==> config.mk <==
export PLATFORM = asap7
export DESIGN_NAME = mem_arbiter
export DESIGN_NICKNAME = d
export VERILOG_FILES = /design/src/rtl/mem_arbiter.sv
export SDC_FILE = /design/constraint.sdc
export NUM_CORES = 1
export LEC_CHECK = 0
export ABC_AREA = 1
export BUFFER_PORTS_ARGS = -buffer_cell BUFx2_ASAP7_75t_R
export CELL_PAD_IN_SITES_DETAIL_PLACEMENT = 1
export CELL_PAD_IN_SITES_GLOBAL_PLACEMENT = 1
export CORE_UTILIZATION = 23
export CORNER = WC
export CTS_BUF_LIST = BUFx4_ASAP7_75t_R BUFx8_ASAP7_75t_R BUFx16f_ASAP7_75t_R
export DETAILED_ROUTE_END_ITERATION = 10
export PLACE_DENSITY_LB_ADDON = 0.12
export RECOVER_POWER = 25
export SYNTH_ARGS = -nofsm -noshare
export SYNTH_HDL_FRONTEND = slang
export SYNTH_SLANG_ARGS = --single-unit
==> constraint.sdc <==
# times in ps, capacitances in fF
create_clock -name CLK -period 470 [get_ports CLK]
set_clock_uncertainty 15 [all_clocks]
set_input_delay 23.5 -clock CLK [delete_from_list [all_inputs] [get_ports CLK]]
set_output_delay 23.5 -clock CLK [all_outputs]
set_load 5 [all_outputs]
==> src/rtl/mem_arbiter.sv <==
// Single-port RAM arbiter between instruction and data request paths.
// Data requests win unless the data streak has reached MAX_DSTREAK with an instruction waiting.
module mem_arbiter #(
  parameter int MAX_DSTREAK = 4,
  parameter int TIMEOUT     = 64
) (
  input  logic        CLK,
  input  logic        nRST,
  input  logic        iREN,
  input  logic [31:0] iaddr,
  output logic        iwait,
  output logic [31:0] iload,
  input  logic        dREN,
  input  logic        dWEN,
  input  logic [31:0] daddr,
  input  logic [31:0] dstore,
  output logic        dwait,
  output logic [31:0] dload,
  output logic        ramREN,
  output logic        ramWEN,
  output logic [31:0] ramaddr,
  output logic [31:0] ramstore,
  input  logic [31:0] ramload,
  input  logic [1:0]  ramstate,
  output logic        memerr
);

  typedef enum logic [1:0] {IDLE, DGRANT, IGRANT} state_t;

  localparam logic [1:0]  RAM_ACCESS = 2'd2;
  localparam logic [1:0]  RAM_ERROR  = 2'd3;
  localparam logic [3:0]  STREAK_MAX = 4'(MAX_DSTREAK);
  localparam logic [7:0]  TMO_LAST   = 8'(TIMEOUT - 1);
  localparam logic [31:0] ERR_WORD   = 32'hBAD1BAD1;

  state_t      state_reg, state_next;
  logic [3:0]  streak_reg, streak_next;
  logic [7:0]  tmo_reg, tmo_next;
  logic        dreq;
  logic        tmo_hit;
  logic        ram_ok;
  logic        ram_bad;

  assign dreq    = dREN | dWEN;
  assign tmo_hit = (tmo_reg == TMO_LAST);
  assign ram_ok  = (ramstate == RAM_ACCESS);
  assign ram_bad = (ramstate == RAM_ERROR) || tmo_hit;

  always_comb begin
    state_next  = state_reg;
    streak_next = streak_reg;
    tmo_next    = tmo_reg;
    iwait       = 1'b1;
    dwait       = 1'b1;
    iload       = 32'd0;
    dload       = 32'd0;
    ramREN      = 1'b0;
    ramWEN      = 1'b0;
    ramaddr     = 32'd0;
    ramstore    = 32'd0;
    memerr      = 1'b0;

    case (state_reg)
      IDLE: begin
        tmo_next = 8'd0;
        if (dreq && !(iREN && streak_reg == STREAK_MAX))
          state_next = DGRANT;
        else if (iREN)
          state_next = IGRANT;
      end

      DGRANT: begin
        ramaddr  = daddr;
        ramstore = dstore;
        ramWEN   = dWEN;
        ramREN   = dREN & ~dWEN;
        tmo_next = tmo_reg + 8'd1;
        if (!dreq) begin
          state_next = IDLE;
        end else if (ram_ok || ram_bad) begin
          dwait      = 1'b0;
          dload      = ram_ok ? ramload : ERR_WORD;
          memerr     = ~ram_ok;
          state_next = IDLE;
          // Streak only counts data grants that an instruction fetch had to wait through.
          if (!iREN)
            streak_next = 4'd0;
          else if (streak_reg < STREAK_MAX)
            streak_next = streak_reg + 4'd1;
        end
      end

      IGRANT: begin
        ramaddr  = iaddr;
        ramREN   = iREN;
        tmo_next = tmo_reg + 8'd1;
        if (!iREN) begin
          state_next = IDLE;
        end else if (ram_ok || ram_bad) begin
          iwait       = 1'b0;
          iload       = ram_ok ? ramload : ERR_WORD;
          memerr      = ~ram_ok;
          state_next  = IDLE;
          streak_next = 4'd0;
        end
      end

      default: state_next = IDLE;
    endcase
  end

  always_ff @(posedge CLK) begin
    if (!nRST) begin
      state_reg  <= IDLE;
      streak_reg <= 4'd0;
      tmo_reg    <= 8'd0;
    end else begin
      state_reg  <= state_next;
      streak_reg <= streak_next;
      tmo_reg    <= tmo_next;
    end
  end

endmodule

==> asap7_excerpts/config.mk <==
# From asap7/config.mk (excerpt)
# The design's config.mk overrides what is set with ?=.
export DONT_USE_CELLS          = *x1p*_ASAP7* *xp*_ASAP7*
export DONT_USE_CELLS          += SDF* ICG*
export IO_PLACER_H             ?= M4
export IO_PLACER_V             ?= M5
export PLACE_DENSITY ?= 0.60
export MIN_ROUTING_LAYER       ?= M2
export MIN_CLK_ROUTING_LAYER   ?= M4
export MAX_ROUTING_LAYER       ?= M7
==> asap7_excerpts/tech.lef <==
# From asap7/lef/asap7_tech_1x_201209.lef (excerpt)
LAYER M2
  TYPE ROUTING ;
  DIRECTION HORIZONTAL ;
  WIDTH 0.018 ;
  PITCH 0.045 0.036 ;
END M2
LAYER M3
  TYPE ROUTING ;
  DIRECTION VERTICAL ;
  PITCH 0.036 ;
  WIDTH 0.018 ;
END M3
LAYER M4
  TYPE ROUTING ;
  DIRECTION HORIZONTAL ;
  PITCH 0.048 ;
  WIDTH 0.024 ;
END M4
LAYER M5
  TYPE ROUTING ;
  DIRECTION VERTICAL ;
  PITCH 0.048 ;
  WIDTH 0.024 ;
END M5
LAYER M6
  TYPE ROUTING ;
  DIRECTION HORIZONTAL ;
  PITCH 0.064 ;
  WIDTH 0.032 ;
END M6
LAYER M7
  TYPE ROUTING ;
  DIRECTION VERTICAL ;
  PITCH 0.064 ;
  WIDTH 0.032 ;
  TYPE ROUTING ;
  DIRECTION VERTICAL ;
END M7
# From asap7/lef/asap7sc7p5t_28_R_1x_220121a.lef (excerpt)
SITE asap7sc7p5t
  CLASS CORE ;
  SIZE 0.054 BY 0.270 ;
END asap7sc7p5t
==> asap7_excerpts/setRC.tcl <==
# From asap7/setRC.tcl (excerpt)
# Resistance in kohm and capacitance in fF, per um of wire. Final timing uses extracted values instead.
set_layer_rc -layer M2 -resistance 4.62311E-02 -capacitance 1.84542E-01
set_layer_rc -layer M3 -resistance 3.63251E-02 -capacitance 1.53955E-01
set_layer_rc -layer M4 -resistance 2.03083E-02 -capacitance 1.89434E-01
set_layer_rc -layer M5 -resistance 1.93005E-02 -capacitance 1.71593E-01
set_layer_rc -layer M6 -resistance 1.18619E-02 -capacitance 1.76146E-01
set_layer_rc -layer M7 -resistance 1.25311E-02 -capacitance 1.47030E-01
set_wire_rc -signal -resistance 3.23151E-02 -capacitance 1.73323E-01
set_wire_rc -clock -resistance 5.13971E-02 -capacitance 1.44549E-01
==> asap7_excerpts/cells.lib <==
/* Parts of the Liberty data used for synthesis and timing (excerpt, values as in the source).
   Cells: for some kinds of gate, the type with the most instances after synthesis (run 1). Some
   cells of the worst setup path after synthesis (run 1) are included. Delay tables are given for
   some arcs of that path. The other tables are samples, cut to their first index points. Units and
   nominal conditions, the same in each file, are given once. Other cells, attributes and tables are
   omitted. */
/* asap7/lib/NLDM/asap7sc7p5t_AO_RVT_SS_nldm_211120.lib.gz */
library (asap7sc7p5t_AO_RVT_SS_nldm_211120) {
  delay_model : table_lookup;
  capacitive_load_unit (1,ff);
  leakage_power_unit : "1pW";
  time_unit : "1ps";
  voltage_unit : "1V";
  nom_temperature : 100;
  nom_voltage : 0.63;
  operating_conditions (PVT_0P63V_100C) {
    process : 1;
    temperature : 100;
    voltage : 0.63;
  }
  power_lut_template (power_template_7x7_x1) {
    variable_1 : input_transition_time;
    variable_2 : total_output_net_capacitance;
  }
  cell (AO22x1_ASAP7_75t_R) {
    area : 0.13122;
    leakage_power () {
      value : 1510.12;
    }
    pin (Y) {
      direction : output;
      function : "(A1 * A2) + (B1 * B2)";
      max_capacitance : 46.08;
      internal_power () {
        related_pin : "B2";
        when : "(!A1 * !A2 * B1)";
        rise_power (power_template_7x7_x1) {
          index_1 ("5, 10, 20");
          index_2 ("0.72, 1.44");
          values ( \
            "0.0840457, 0.0871808", \
            "0.0824583, 0.0854014", \
            "0.0797047, 0.0822303" \
          );
        }
      }
    }
    pin (A1) {
      direction : input;
      capacitance : 0.347415;
      rise_capacitance : 0.347415;
      fall_capacitance : 0.346017;
    }
    pin (A2) {
      direction : input;
      capacitance : 0.380679;
      rise_capacitance : 0.378304;
      fall_capacitance : 0.380679;
    }
    pin (B1) {
      direction : input;
      capacitance : 0.36981;
      rise_capacitance : 0.36981;
      fall_capacitance : 0.365026;
    }
    pin (B2) {
      direction : input;
      capacitance : 0.395381;
      rise_capacitance : 0.395381;
      fall_capacitance : 0.395198;
    }
  }
}
/* asap7/lib/NLDM/asap7sc7p5t_INVBUF_RVT_SS_nldm_220122.lib.gz */
library (asap7sc7p5t_INVBUF_RVT_SS_nldm_211120) {
  cell (BUFx2_ASAP7_75t_R) {
    area : 0.0729;
    leakage_power () {
      value : 1885.9;
    }
    pin (Y) {
      direction : output;
      function : "A";
      max_capacitance : 92.16;
    }
    pin (A) {
      direction : input;
      capacitance : 0.5065;
      rise_capacitance : 0.5065;
      fall_capacitance : 0.506375;
    }
  }
}
/* asap7/lib/NLDM/asap7sc7p5t_OA_RVT_SS_nldm_211120.lib.gz */
library (asap7sc7p5t_OA_RVT_SS_nldm_211120) {
  cell (OA21x2_ASAP7_75t_R) {
    area : 0.10206;
    leakage_power () {
      value : 2495.68;
    }
    pin (Y) {
      direction : output;
      function : "(A1 * B) + (A2 * B)";
      max_capacitance : 92.16;
    }
    pin (A1) {
      direction : input;
      capacitance : 0.513005;
      rise_capacitance : 0.508331;
      fall_capacitance : 0.513005;
    }
    pin (A2) {
      direction : input;
      capacitance : 0.542924;
      rise_capacitance : 0.542924;
      fall_capacitance : 0.542145;
    }
    pin (B) {
      direction : input;
      capacitance : 0.531608;
      rise_capacitance : 0.531608;
      fall_capacitance : 0.525547;
    }
  }
}
/* asap7/lib/NLDM/asap7sc7p5t_SEQ_RVT_SS_nldm_220123.lib */
library (asap7sc7p5t_SEQ_RVT_SS_nldm_220123) {
  lu_table_template (delay_template_7x7) {
    variable_1 : input_net_transition;
    variable_2 : total_output_net_capacitance;
  }
  cell (DFFHQNx1_ASAP7_75t_R) {
    area : 0.2916;
    pin (QN) {
      direction : output;
      function : "IQN";
      max_capacitance : 46.08;
      timing () {
        related_pin : "CLK";
        timing_sense : non_unate;
        timing_type : rising_edge;
        cell_fall (delay_template_7x7) {
          index_1 ("5, 10, 20, 40, 80, 160, 320");
          index_2 ("0.72, 1.44, 2.88, 5.76, 11.52, 23.04, 46.08");
          values ( \
            "68.9433, 77.2515, 90.3294, 109.369, 140.568, 197.644, 309.42", \
            "70.7562, 79.0601, 92.1511, 111.196, 142.39, 199.458, 311.233", \
            "74.375, 82.6789, 95.7604, 114.813, 145.952, 203.077, 314.854", \
            "81.2066, 89.5065, 102.591, 121.647, 152.842, 209.916, 321.694", \
            "91.8459, 100.137, 113.216, 132.27, 163.476, 220.554, 332.333", \
            "106.723, 115.02, 128.135, 147.19, 178.431, 235.508, 347.295", \
            "127.73, 135.986, 149.019, 168.13, 199.333, 256.593, 368.331" \
          );
        }
      }
    }
    pin (CLK) {
      direction : input;
      capacitance : 0.446638;
      rise_capacitance : 0.446567;
      fall_capacitance : 0.446638;
    }
    pin (D) {
      direction : input;
      capacitance : 0.524726;
      rise_capacitance : 0.524726;
      fall_capacitance : 0.518657;
    }
    ff (IQN,IQNN) {
      clocked_on : "CLK";
      next_state : "!D";
    }
  }
}
/* asap7/lib/NLDM/asap7sc7p5t_SIMPLE_RVT_SS_nldm_211120.lib.gz */
library (asap7sc7p5t_SIMPLE_RVT_SS_nldm_211120) {
  lu_table_template (delay_template_7x7_x1) {
    variable_1 : input_net_transition;
    variable_2 : total_output_net_capacitance;
  }
  power_lut_template (power_template_7x7_x1) {
    variable_1 : input_transition_time;
    variable_2 : total_output_net_capacitance;
  }
  cell (AND3x1_ASAP7_75t_R) {
    area : 0.08748;
    leakage_power () {
      value : 1507.8;
    }
    pin (Y) {
      direction : output;
      function : "(A * B * C)";
      max_capacitance : 46.08;
      internal_power () {
        related_pin : "C";
        rise_power (power_template_7x7_x1) {
          index_1 ("5, 10, 20");
          index_2 ("0.72, 1.44, 2.88");
          values ( \
            "0.080771, 0.0837725, 0.0868587", \
            "0.0788434, 0.0817782, 0.0848613", \
            "0.0761583, 0.0789073, 0.0819242" \
          );
        }
      }
    }
    pin (A) {
      direction : input;
      capacitance : 0.548668;
      rise_capacitance : 0.547046;
      fall_capacitance : 0.548668;
    }
    pin (B) {
      direction : input;
      capacitance : 0.511133;
      rise_capacitance : 0.511133;
      fall_capacitance : 0.501984;
    }
    pin (C) {
      direction : input;
      capacitance : 0.510343;
      rise_capacitance : 0.510343;
      fall_capacitance : 0.499426;
    }
  }
  cell (NAND2x2_ASAP7_75t_R) {
    area : 0.1458;
    pin (Y) {
      direction : output;
      function : "(!A) + (!B)";
      max_capacitance : 92.16;
      timing () {
        related_pin : "A";
        timing_sense : negative_unate;
        timing_type : combinational;
        cell_fall (delay_template_7x7_x1) {
          index_1 ("5, 10, 20, 40, 80, 160, 320");
          index_2 ("1.44, 2.88, 5.76, 11.52, 23.04, 46.08, 92.16");
          values ( \
            "10.3415, 13.5526, 19.9068, 32.5684, 57.8517, 108.4, 209.45", \
            "11.9197, 15.1628, 21.5337, 34.2076, 59.4961, 110.036, 211.097", \
            "14.4931, 17.9546, 24.353, 37.0428, 62.3355, 112.922, 213.964", \
            "18.0877, 22.2711, 29.5477, 42.3954, 67.8108, 118.334, 219.322", \
            "22.9801, 28.4405, 37.457, 52.4143, 78.4408, 128.846, 230.238", \
            "28.4768, 36.2858, 48.2691, 67.5637, 97.9815, 150.687, 251.594", \
            "33.2281, 44.5056, 62.0532, 88.3491, 127.489, 189.417, 294.918" \
          );
        }
      }
    }
    pin (A) {
      direction : input;
      capacitance : 1.79122;
      rise_capacitance : 1.79122;
      fall_capacitance : 1.73033;
    }
    pin (B) {
      direction : input;
      capacitance : 1.91095;
      rise_capacitance : 1.91095;
      fall_capacitance : 1.90864;
    }
  }
  cell (NOR2x2_ASAP7_75t_R) {
    area : 0.1458;
    pin (Y) {
      direction : output;
      function : "(!A * !B)";
      max_capacitance : 92.16;
      timing () {
        related_pin : "A";
        timing_sense : negative_unate;
        timing_type : combinational;
        cell_rise (delay_template_7x7_x1) {
          index_1 ("5, 10, 20, 40, 80, 160, 320");
          index_2 ("1.44, 2.88, 5.76, 11.52, 23.04, 46.08, 92.16");
          values ( \
            "13.8125, 18.4854, 27.7118, 46.0652, 82.7223, 156.005, 302.514", \
            "15.4182, 20.1236, 29.3845, 47.7705, 84.4454, 157.737, 304.25", \
            "18.1916, 22.9273, 32.2233, 50.6176, 87.362, 160.612, 307.13", \
            "21.93, 27.5243, 37.4009, 55.7783, 92.4394, 165.945, 312.416", \
            "26.4577, 33.5723, 45.5612, 66.0357, 102.86, 176.222, 322.419", \
            "30.943, 40.4362, 55.9576, 81.1861, 122.579, 196.079, 342.571", \
            "34.2007, 47.1207, 68.312, 101.041, 152.147, 235.836, 381.872" \
          );
        }
      }
    }
    pin (A) {
      direction : input;
      capacitance : 1.81013;
      rise_capacitance : 1.75854;
      fall_capacitance : 1.81013;
    }
    pin (B) {
      direction : input;
      capacitance : 1.92722;
      rise_capacitance : 1.92722;
      fall_capacitance : 1.9247;
    }
  }
}
Word-level counts from Yosys, hierarchy flattened
Index checks and enable logic that the tools add are counted.
{ "totals": {"elab_cells": 65, "out_inout_bits": 133, "ff_bits": 14, "n_memories": 0, "latch_bits": 0, "mem_bits_rw": 0, "romBits": 0} }
{ "op_classes": {"eq_ne": 12, "multipliers": 0, "shifts": 0, "div_mod_pow": 0, "addsub": 2, "mux": 33, "n_bitwise": 4, "order_cmp": 1, "reduce_logical": 10} }
{ "op_table": {"columns": ["operator", "count"], "rows": [
  ["two-way mux 32 bit", 7],
  ["one-hot mux 32 bit (2 select lines)", 1],
  ["two-way mux 4 bit", 6],
  ["one-hot mux 8 bit (2 select lines)", 1],
  ["two-way mux 2 bit", 5],
  ["two-way mux 1 bit", 9],
  ["adder 8 x 1 -> 8 bit, second input constant", 1],
  ["== test 8 x 6 -> 1 bit, second input constant", 1],
  ["!= test 2 bit, second input constant", 4],
  ["one-hot mux 4 bit (2 select lines)", 1],
  ["== test 2 bit, second input constant", 3],
  ["!= test 3 bit, second input constant", 2],
  ["one-hot mux 2 bit (3 select lines)", 1],
  ["AND reduction 6 bit", 1],
  ["adder 4 x 1 -> 4 bit, second input constant", 1],
  ["== test 4 x 3 -> 1 bit, second input constant", 1],
  ["< comparator 4 x 3 -> 1 bit, second input constant", 1],
  ["one-hot mux 1 bit (2 select lines)", 2],
  ["nonzero test 2 bit", 2],
  ["== test 2 x 1 -> 1 bit, second input constant", 1],
  ["logical AND 1 bit", 2],
  ["logical NOT 2 bit", 1],
  ["logical OR 1 bit", 2],
  ["NOT 1 bit", 2],
  ["other kinds (4)", 4]
]} }

Depth between registers and ports, before layout
Gate-level depths: netlist (run 1).
{ "depth": {"word_depth": 6, "ltp_mapped": 8} }

Worst setup path before layout (run 1)
No wires, ideal clock.
{ "synth_path": {"kind": "reg-to-output", "start": "register tmo_reg[0]", "end": "output dload[15]", "arrival_ps": 345.3, "path_slack_ps": 86.2, "path_stages_with_launch": 7, "n_path_buf": 1, "cell_sequence": "DFFHQNx1 > NOR2x2 > NAND2x2 > OAI21x1 > AND2x4 > BUFx12f > OA21x2"} }
{ "synth_via": {"elab_chain_cells": 6} }
{ "synth_lines": {"columns": ["element", "line", "rtl"], "rows": [
  ["start, declared", "38", "logic [7:0] tmo_reg, tmo_next;"],
  ["start signal, assigned", "120", "tmo_reg <= tmo_next;"],
  ["== test 8 x 6 -> 1 bit", "45", "assign tmo_hit = (tmo_reg == TMO_LAST);"],
  ["logical OR 1 bit", "47", "assign ram_bad = (ramstate == RAM_ERROR) || tmo_hit;"],
  ["logical OR 1 bit", "80", "end else if (ram_ok || ram_bad) begin"],
  ["two-way mux 32 bit", "80", null],
  ["two-way mux 32 bit", "78", "if (!dreq) begin"],
  ["two-way mux 32 bit", "63", "case (state_reg)"],
  ["end, declared", "18", "output logic [31:0] dload,"]
]} }
Every way passes these cells.

Worst setup path in the final report (run 1)
{ "layout_path": {"start": "register state_reg[0]", "end": "output dload[25]"} }
{ "layout_via": {"elab_chain_cells": 2} }
{ "layout_lines": {"columns": ["element", "line", "rtl"], "rows": [
  ["start, declared", "36", "state_t state_reg, state_next;"],
  ["start signal, assigned", "118", "state_reg <= state_next;"],
  ["== test 2 x 1 -> 1 bit", "63", null],
  ["two-way mux 32 bit", "63", null]
]} }
Every way passes these cells.

Cells and area after synthesis (run 1), for the excerpt's cell types
{ "synth_cell_usage": {"columns": ["cell", "count", "total_area_um2"], "rows": [
  ["AND3x1", 63, 5.511],
  ["OA21x2", 37, 3.776],
  ["AO22x1", 32, 4.199],
  ["BUFx2", 24, 1.750],
  ["DFFHQNx1", 14, 4.082],
  ["NOR2x2", 4, 0.583],
  ["NAND2x2", 2, 0.292],
  ["other types (22)", 95, 9.404],
  ["total", 271, 29.597]
]} }

Worst setup path after synthesis (run 1), arc by arc
No wires, ideal clock.
{ "synth_path_start": {"kind": "reg-to-output", "launch_clk_at_ps": 0.0} }
{ "synth_path_arcs": {"columns": ["cell", "pins", "edges", "input_transition_ps", "fanout", "output_load_fF", "arc_delay_ps"], "rows": [
  ["DFFHQNx1", "CLK->QN", "rise->fall", 0.0, 3, 3.64, 93.5],
  ["NOR2x2", "A->Y", "fall->rise", 62.0, 2, 2.72, 30.1],
  ["NAND2x2", "A->Y", "rise->fall", 36.2, 2, 1.97, 18.9],
  ["OAI21x1", "A1->Y", "fall->rise", 21.6, 8, 7.65, 64.3],
  ["AND2x4", "B->Y", "rise->rise", 117.8, 10, 6.96, 60.4],
  ["BUFx12f", "A->Y", "rise->rise", 35.0, 10, 5.36, 31.0],
  ["OA21x2", "B->Y", "rise->rise", 14.2, 1, 5.00, 47.0]
]} }
{ "synth_capture": {"arrival_ps": 345.3, "t_required_ps": 431.5, "path_slack_ps": 86.2} }

==> flow_summary.toml, run 1 <==
[yosys]
synth_top_area_share_pct = 18.6
postSynthNetCount = 406
ys_seq_elements = 14
yosysSeqAreaShare_pct = 13.8
synth_async_sr_flop_share_pct = 0
most_frequent_cell_after_synthesis = "AND3x1_ASAP7_75t_R"
synth_common_cells = "AND3x1_ASAP7_75t_R (63), OA21x2_ASAP7_75t_R (37), AO22x1_ASAP7_75t_R (32)"
post_synth.cell_area_avg_um2 = 0.109
cell_variety_after_synth = 29
synth_ff_type = "DFFHQNx1_ASAP7_75t_R"
yosys_warnings = 1
post_synth_main_area_contributors = "AND3x1_ASAP7_75t_R (19%), AO22x1_ASAP7_75t_R (14%), DFFHQNx1_ASAP7_75t_R (14%)"
synth_top_area_cell = "AND3x1_ASAP7_75t_R"
syn_inst = 271
post_synth_instance_area_um2 = 29.6

[die]
start_util_pct = 23.7
num_io_pins = 268
floorplan.rows = 41
die-width_um = 13.3
floorplan.core_area_um2 = 125
die_area_um2 = 178
dieHeight_um = 13.3

[cells_and_area]
final.fill_count = 940
syn2layout_area_growth_pct = 71.0
fin_area_um2 = 50.6
diodes = 0
largest_register_ff_count = 8
num-nets-final = 664
layout-drive-gt1-share_pct = 65.5

[placed_design]
place_ws_ps = 56.3
gp_routability_congestion = 0.544
post-dp-hpwl_um = 1130
post_dp_cell_area_um2 = 49.7
numPortBuffers = 267

[job]
timing.max_cap.violations = 0

[timing]
max-slew-margin-rel_pct = 51.8
fmaxAchievable_mhz = 2190
worstMarginPinSlew_ps = 154
fin_setup_tns_ps = 0
report.final.setup_viol = 0
period_share_pct = 97.0
crit_path_setup_slack_layout_ps = 14.0
timing_max_transition_violations_final = 0
min_period_ps = 456
report.final.hold_viol_count = 0
worst_hold_slack_ps = 7.89
rsz0062_at_grt = "false"

[routing]
dr_vias_cell = 6.10
routed_wire_length_per_instance_um = 2.12
drtPass1Iterations = 4
drt_drc_violations_left = 0
route.final.wire_length_um = 1300
drt_iter0_markers = 58
ant_nets = 0
detailroute.via_count = 3718

[clock_network]
numCtsBuffers = 3
tritoncts = "done"
clock_sinks = 14
clock_buffer_depth = 2
worst_skew_pair.late_latency_ps = 70
cts.root.buffer_cell = "BUFx4_ASAP7_75t_R"
path_clk_slew_ps = 28
htreeDepth = 1

[power]
total_switching_power_uw = 61.2
seq_power_share_pct = 21.6
p_leak_nw = 751
comb_power_share_pct = 63.3
internal_power_uw = 77.3
max-vdd-ir-drop_v = 0.00118
power.density_cell_area_nw_per_um2 = 2750
power.switching_fraction_pct = 44.0
power.clock.fraction_pct = 15.2

[worst_setup_path]
worst-setup-path-type = "register to output pin"
crit_path_end_kind = "output pin"
required_ps = 432
worst_ep_arrival_time_ps = 418
crit_path_max_fanout = 19
critical_path.startpoint_type = "register"

[global_route]
grt_pass1_vias = 3683
grt_usage_pct = 8.36
first_pass_grt_wire_length_um = 1930
overflow = 0
grt_start_max_net_pins = 38

[hold_path]
hold_path_class = "primary input to register"

[status]
outcome = "finished clean"
## power by group through the flow
stage               registers [mW]  clock network, mW  logic, mW
finish                      0.0300             0.0211     0.0881
global route                0.0301             0.0220     0.0919
CTS                         0.0302             0.0213     0.0882
detailed placement          0.0315                  0     0.0871
global placement            0.0314                  0     0.0868
floorplan                   0.0305                  0     0.0564
## critical path, cell delays in order, from the launching register on
cell	delay, ps
DFFHQNx2_ASAP7_75t_R	121
INVx8_ASAP7_75t_R	23
NAND2x2_ASAP7_75t_R	23
NOR2x2_ASAP7_75t_R	34
AND2x4_ASAP7_75t_R	56
OA21x2_ASAP7_75t_R	40
BUFx2_ASAP7_75t_R	43
## final cells by class
cell class | count | area (um^2) | area share, %
Clock buffer | 4 | 0.408 | 0.807
Inverter | 21 | 1.02 | 2.02
Sequential cell | 14 | 4.11 | 8.12
Tap cell | 82 | 2.39 | 4.72
Multi-Input combinational cell | 208 | 22.0 | 43.4
Timing Repair Buffer | 281 | 20.7 | 40.9
## cell families (layout without fill, tap and decap cells)
kind of cell / count (synthesis) / after routing / synth area share (%)
simple gates: 116 / 116 / 38.0
compound gates: 91 / 91 / 35.7
buf+inv: 49 / 306 / 12.0
flops: 14 / 14 / 13.8
xor+xnor: 1 / 1 / 0.542
## per-stage QoR
step | instances | utilization (%) | power, mW
after CTS | 609 | 40.4 | 0.140
after global placement | 601 | 39.7 | 0.118
after detailed placement | 601 | 39.7 | 0.119
after global routing | 610 | 40.5 | 0.144
final | 610 | 40.5 | 0.139
after floorplan | 271 | - | 0.0869
## cells in the final DEF, fill, tap and decap left out, types with 6 or more instances in the layout
cell	synthesis	layout
AND3x1_ASAP7_75t_R	63	63
AO22x1_ASAP7_75t_R	32	32
AOI21x1_ASAP7_75t_R	8	8
BUFx2_ASAP7_75t_R	24	274
DFFHQNx1_ASAP7_75t_R	14	12
INVx1_ASAP7_75t_R	19	20
NAND2x1_ASAP7_75t_R	15	15
NOR2x1_ASAP7_75t_R	15	15
OA21x2_ASAP7_75t_R	37	37
OAI21x1_ASAP7_75t_R	6	6
## worst paths after layout
check          startpoint      endpoint  depth (start not counted)  slack [ps]
max          state_reg[0]     dload[25]                          6          14
min                  dWEN  state_reg[1]                          4           8
max reg2reg  state_reg[1]    tmo_reg[5]                          7          61
min reg2reg    tmo_reg[3]    tmo_reg[3]                          1          65
## layer usage
metal | vias up | routed length, um | global-route usage, %
M1 | 1476 | - | -
M2 | 1776 | 434 | 16.9
M3 | 308 | 566 | 16.0
M4 | 158 | 159 | 3.87
M5 | 0 | 137 | 4.36
M6 | 0 | 0 | 0
M7 | - | 0 | 0
## timing repair
action,CTS,global route
setup endpoints to repair,111,78
hold endpoints to repair,1,0
gates resized for setup,3,7
pin swaps,0,0
hold buffers,1,0
setup buffers,3,1
(Power assumes the default switching activity.)
==> run 2: changes to the inputs <==
--- a/config.mk
+++ b/config.mk
@@ -17,2 +17,4 @@
 export RECOVER_POWER = 25
+export SETUP_SLACK_MARGIN = 20.0
+export SLEW_MARGIN = 20
 export SYNTH_ARGS = -nofsm -noshare
--- a/constraint.sdc
+++ b/constraint.sdc
@@ -5,2 +5,2 @@
 set_output_delay 23.5 -clock CLK [all_outputs]
-set_load 5 [all_outputs]
+set_load 0.5 [all_outputs]
==> flow_summary.toml, run 2 (synthesis results as in run 1) <==
[timing]
report.final.hold_viol_count = 0
min_period_ps = 451
rsz0062_at_grt = "true"
period_share_pct = 96.0
fmaxAchievable_mhz = 2220
timing_max_transition_violations_final = 0
worstMarginPinSlew_ps = 137
max-slew-margin-rel_pct = 57.3
fin_setup_tns_ps = 0
report.final.setup_viol = 0

[cells_and_area]
syn2layout_area_growth_pct = 80.0
layout.area.seq_um2 = 4.11
multi_input_area_um2 = 22.9
most_common_cell_after_layout_fill_and_taps_aside = "BUFx2_ASAP7_75t_R"
final.fill_count = 980
layout-drive-gt1-share_pct = 67.3
fin_area_um2 = 53.3
diodes = 0
largest_register_ff_count = 8
num-nets-final = 692
most-common-layout-cells = "BUFx2_ASAP7_75t_R (295), AND3x1_ASAP7_75t_R (63), OA21x2_ASAP7_75t_R (37)"

[power]
p_leak_nw = 809
power.density_cell_area_nw_per_um2 = 2300
max-vdd-ir-drop_v = 0.00152

[die]
num_io_pins = 268
die_area_um2 = 178
floorplan.rows = 41
start_util_pct = 23.7
dieHeight_um = 13.3
floorplan.core_area_um2 = 125
die-width_um = 13.3

[worst_setup_path]
worst-setup-path-type = "register to output pin"
crit_path_end_kind = "output pin"
r2r_start = "state_reg[0]"
crit-reg2reg-capture = "streak_reg[1]"
required_ps = 432
worst-r2r-setup-slack_ps = 60
worst_ep_arrival_time_ps = 413
crit_path_max_fanout = 5
rr_worst_depth = 8
critical_path.startpoint_type = "register"

[clock_network]
cts.root.buffer_cell = "BUFx4_ASAP7_75t_R"
htreeDepth = 1
clock_buffer_depth = 2
numCtsBuffers = 3
clock_sinks = 14
worst_skew_pair.late_latency_ps = 72
tritoncts = "done"
path_clk_slew_ps = 30

[job]
timing.max_cap.violations = 0

[placed_design]
post-dp-hpwl_um = 1130
post_dp_cell_area_um2 = 49.7
gp_routability_congestion = 0.539
numPortBuffers = 267

[hold_path]
min-delay-start = "dWEN"
min_to = "state_reg[1]"
hold-path-cell-count = 4
hold_path_class = "primary input to register"

[routing]
drt_iter0_markers = 55
detailroute.wirelength.m4_um = 165
dr_vias_cell = 6.17
top_signal_layer_used = "M5"
m3WireLength_um = 632
drtPass1Iterations = 2
drt_drc_violations_left = 0
routed_wire_length_per_instance_um = 2.18
route.final.wire_length_um = 1390
routedLengthm2_um = 471
detailroute.via_count = 3939
ant_nets = 0

[global_route]
grt_start_max_net_pins = 38
first_pass_grt_wire_length_um = 1920
grt_usage_pct = 8.35
overflow = 0
grt_pass1_vias = 3568

[status]
outcome = "finished clean"
-- run 2: critical path, stage by stage, from the launching register on --
cell,delay (ps)
DFFHQNx2_ASAP7_75t_R,106
BUFx2_ASAP7_75t_R,51
NAND2x2_ASAP7_75t_R,33
NOR2x2_ASAP7_75t_R,37
AND2x2_ASAP7_75t_R,52
OA21x2_ASAP7_75t_R,30
BUFx2_ASAP7_75t_R,29
-- run 2: final cells by class --
type | count | area share, %
clock buffers | 4 | 0.903
inverters | 21 | 1.94
repair buffers | 302 | 42.0
flip-flops and latches | 14 | 7.72
multi-input cells | 215 | 43.0
well taps | 82 | 4.49
-- run 2: stage by stage --
step	instances	power [mW]	utilization [%]	hold WS, ps	setup slack [ps]
2_1_floorplan	271	0.0627	-	42.6	103
3_3_place_gp	602	0.0936	39.8	65.2	67.5
3_5_place_dp	602	0.0940	39.8	65.5	57.9
4_1_cts	615	0.120	41.0	3.61	12.7
5_1_grt	638	0.128	42.6	10.4	7.94
6_report	638	0.123	42.6	10.1	18.9
-- run 2: what timing repair did --
item                       in CTS  in global routing
gates resized for setup        10                  9
setup buffers                   7                 16
cloned                          1                  7
pin swaps                       1                  5
hold buffers                    1                  0
hold endpoints to repair        1                  0
setup endpoints to repair     122                107
-- run 2: report_power, final --
group | internal [mW] | switching [mW] | total (mW) | leakage [nW]
registers | 0.0289 | 0.00119 | 0.0301 | 37.0
clock network | 0.0145 | 0.00948 | 0.0240 | 8.25
logic | 0.0388 | 0.0289 | 0.0685 | 764
-- run 2: metal layers --
| metal | vias up | global-route usage (%) |
|---|---|---|
| M7 | - | 0 |
| M6 | 0 | 0 |
| M3 | 336 | 16.6 |
| M1 | 1540 | - |
| M2 | 1903 | 16.1 |
| M4 | 160 | 4.30 |
| M5 | 0 | 4.04 |
-- run 2: worst max path at each step --
stage                             from         to  slack [ps]  depth (start not counted)
after floorplan             tmo_reg[0]  dload[15]         103                          6
after global placement    state_reg[0]  dload[17]          67                          6
after detailed placement  state_reg[0]  dload[24]          58                          6
after CTS                 state_reg[0]   dload[1]          13                          6
after global routing      state_reg[1]  dload[29]           8                          6
final                     state_reg[1]   dload[7]          19                          6
==> run 3: changes to the inputs <==
--- a/config.mk
+++ b/config.mk
@@ -22 +22,2 @@
 export SYNTH_SLANG_ARGS = --single-unit
+export TNS_END_PERCENT = 1
==> constraint.sdc (replaced) <==
# times in ps, capacitances in fF
create_clock -name CLK -period 470 [get_ports CLK]
set_clock_uncertainty 15 [all_clocks]
set_input_delay 94 -clock CLK [delete_from_list [all_inputs] [get_ports CLK]]
set_output_delay 94 -clock CLK [all_outputs]
set_load 0.5 [all_outputs]
==> flow_summary.toml, run 3 (synthesis results as in run 1) <==
[worst_setup_path]
critical_path.startpoint_type = "register"
critical-path-slowest-cell = "DFFHQNx2_ASAP7_75t_R"
crit_path_max_fanout = 8
rr_worst_depth = 7
worst-setup-path-type = "register to output pin"
cpMostUsedCell = "BUFx6f_ASAP7_75t_R"
worst_path_largest_cell_delay_ps = 99
worst_ep_arrival_time_ps = 390
required_ps = 361
crit_path_end_kind = "output pin"
worst_path_cell_chain = "BUFx6f > INVx8 > NAND2x2 > NOR2x2 > BUFx6f > AND3x1 > BUFx2"

[cells_and_area]
layout-drive-gt1-share_pct = 68.0
most-common-layout-cells = "BUFx2_ASAP7_75t_R (247), AND3x1_ASAP7_75t_R (63), BUFx3_ASAP7_75t_R (41)"
final.fill_count = 943
syn2layout_area_growth_pct = 85.8
diodes = 0
most_common_cell_after_layout_fill_and_taps_aside = "BUFx2_ASAP7_75t_R"
num-nets-final = 692
largest_register_ff_count = 8

[power]
power.density_cell_area_nw_per_um2 = 2300
max-vdd-ir-drop_v = 0.000879
p_leak_nw = 890

[clock_network]
cts.root.buffer_cell = "BUFx4_ASAP7_75t_R"
worst_skew_pair.late_latency_ps = 71
tritoncts = "done"
htreeDepth = 1
numCtsBuffers = 3
cts_hold_buf = 0
clock_buffer_depth = 2
path_clk_slew_ps = 29
clock_sinks = 14

[routing]
route.final.wire_length_um = 1410
detailroute.via_count = 3965
m3WireLength_um = 618
ant_nets = 0
dr_vias_cell = 6.21
drt_iter0_markers = 41
routed_wire_length_per_instance_um = 2.21
drtPass1Iterations = 4
drt_drc_violations_left = 0
detailroute.wirelength.m4_um = 150
routedLengthm2_um = 495

[status]
failed_checks = "setup timing"
outcome = "complete, but fails checks"

[hold_path]
hold-path-cell-count = 2
hold_path_class = "primary input to register"

[timing]
fin_setup_tns_ps = -2226
worstMarginPinSlew_ps = 134
period_share_pct = 106
min_period_ps = 499
report.final.setup_viol = 132
worst_hold_slack_ps = 65.7
report.final.hold_viol_count = 0
timing_max_transition_violations_final = 0
fmaxAchievable_mhz = 2010
rsz0062_at_grt = "true"
max-slew-margin-rel_pct = 58.2
crit_path_setup_slack_layout_ps = -28.5

[global_route]
overflow = 0
grt_start_max_net_pins = 34
grt_pass1_vias = 3904
first_pass_grt_wire_length_um = 2090
grt_usage_pct = 9.10

[die]
dieHeight_um = 13.3
num_io_pins = 268
floorplan.core_area_um2 = 125
floorplan.rows = 41
start_util_pct = 23.7
die-width_um = 13.3
die_area_um2 = 178

[placed_design]
numPortBuffers = 267
post-dp-hpwl_um = 1140
gp_routability_congestion = 0.537

[job]
timing.max_cap.violations = 0
run 3: power by group:
group,internal [mW],total [mW],switching [mW]
combinational,0.0421,0.0732,0.0302
sequential,0.0289,0.0297,0.000762
clock,0.0145,0.0237,0.00913
total,0.0856,0.127,0.0401
run 3: repair_timing:
action / in CTS / in global routing
hold endpoints to repair: 0 / 0
cloned: 9 / 1
gates resized for setup: 69 / 10
endpoints found under the setup margin: 132 / 132
setup buffers: 16 / 2
pin swaps: 9 / 6
run 3: through the flow:
stage / setup WS (ps) / total power, mW / cell area, um^2 / cells / utilization [%]
floorplan: 32.7 / 0.0627 / 29.6 / 271 / -
global placement: 1.52 / 0.0946 / 50.1 / 606 / 40.1
detailed placement: -5.31 / 0.0951 / 50.1 / 606 / 40.1
CTS: -31.7 / 0.127 / 54.5 / 635 / 43.6
global route: -41.3 / 0.132 / 55.0 / 638 / 44.0
finish: -28.5 / 0.127 / 55.0 / 638 / 44.0
run 3: area by class of cell:
| cell class | count | area (um^2) | share of cell area, % |
|---|---|---|---|
| Inverter | 21 | 1.06 | 1.94 |
| Sequential cell | 14 | 4.11 | 7.48 |
| Multi-Input combinational cell | 215 | 23.2 | 42.2 |
| Clock buffer | 4 | 0.481 | 0.875 |
| Tap cell | 82 | 2.39 | 4.35 |
| Timing Repair Buffer | 302 | 23.8 | 43.2 |
run 3: routing by layer:
metal / track usage [%] / share of wire (%) / vias up
M1: - / - / 1540
M2: 18.4 / 35 / 1945
M3: 17.5 / 44 / 320
M4: 3.96 / 11 / 160
M5: 5.01 / 10 / 0
M6: 0 / 0 / 0
M7: 0 / 0 / -
run 3: worst paths after layout:
kind / startpoint / to / slack, ps
worst max register to register: state_reg[1] / tmo_reg[5] / 66
worst max-delay path: state_reg[0] / dload[3] / -29
worst min register to register: tmo_reg[3] / tmo_reg[3] / 66
worst min-delay path: nRST / tmo_reg[0] / 66
run 3: worst max-delay path, delay by kind of cell, from the launching register on:
family	cells	cell delay [ps]
buf+inv	4	124
flops	1	99
simple gates	3	93
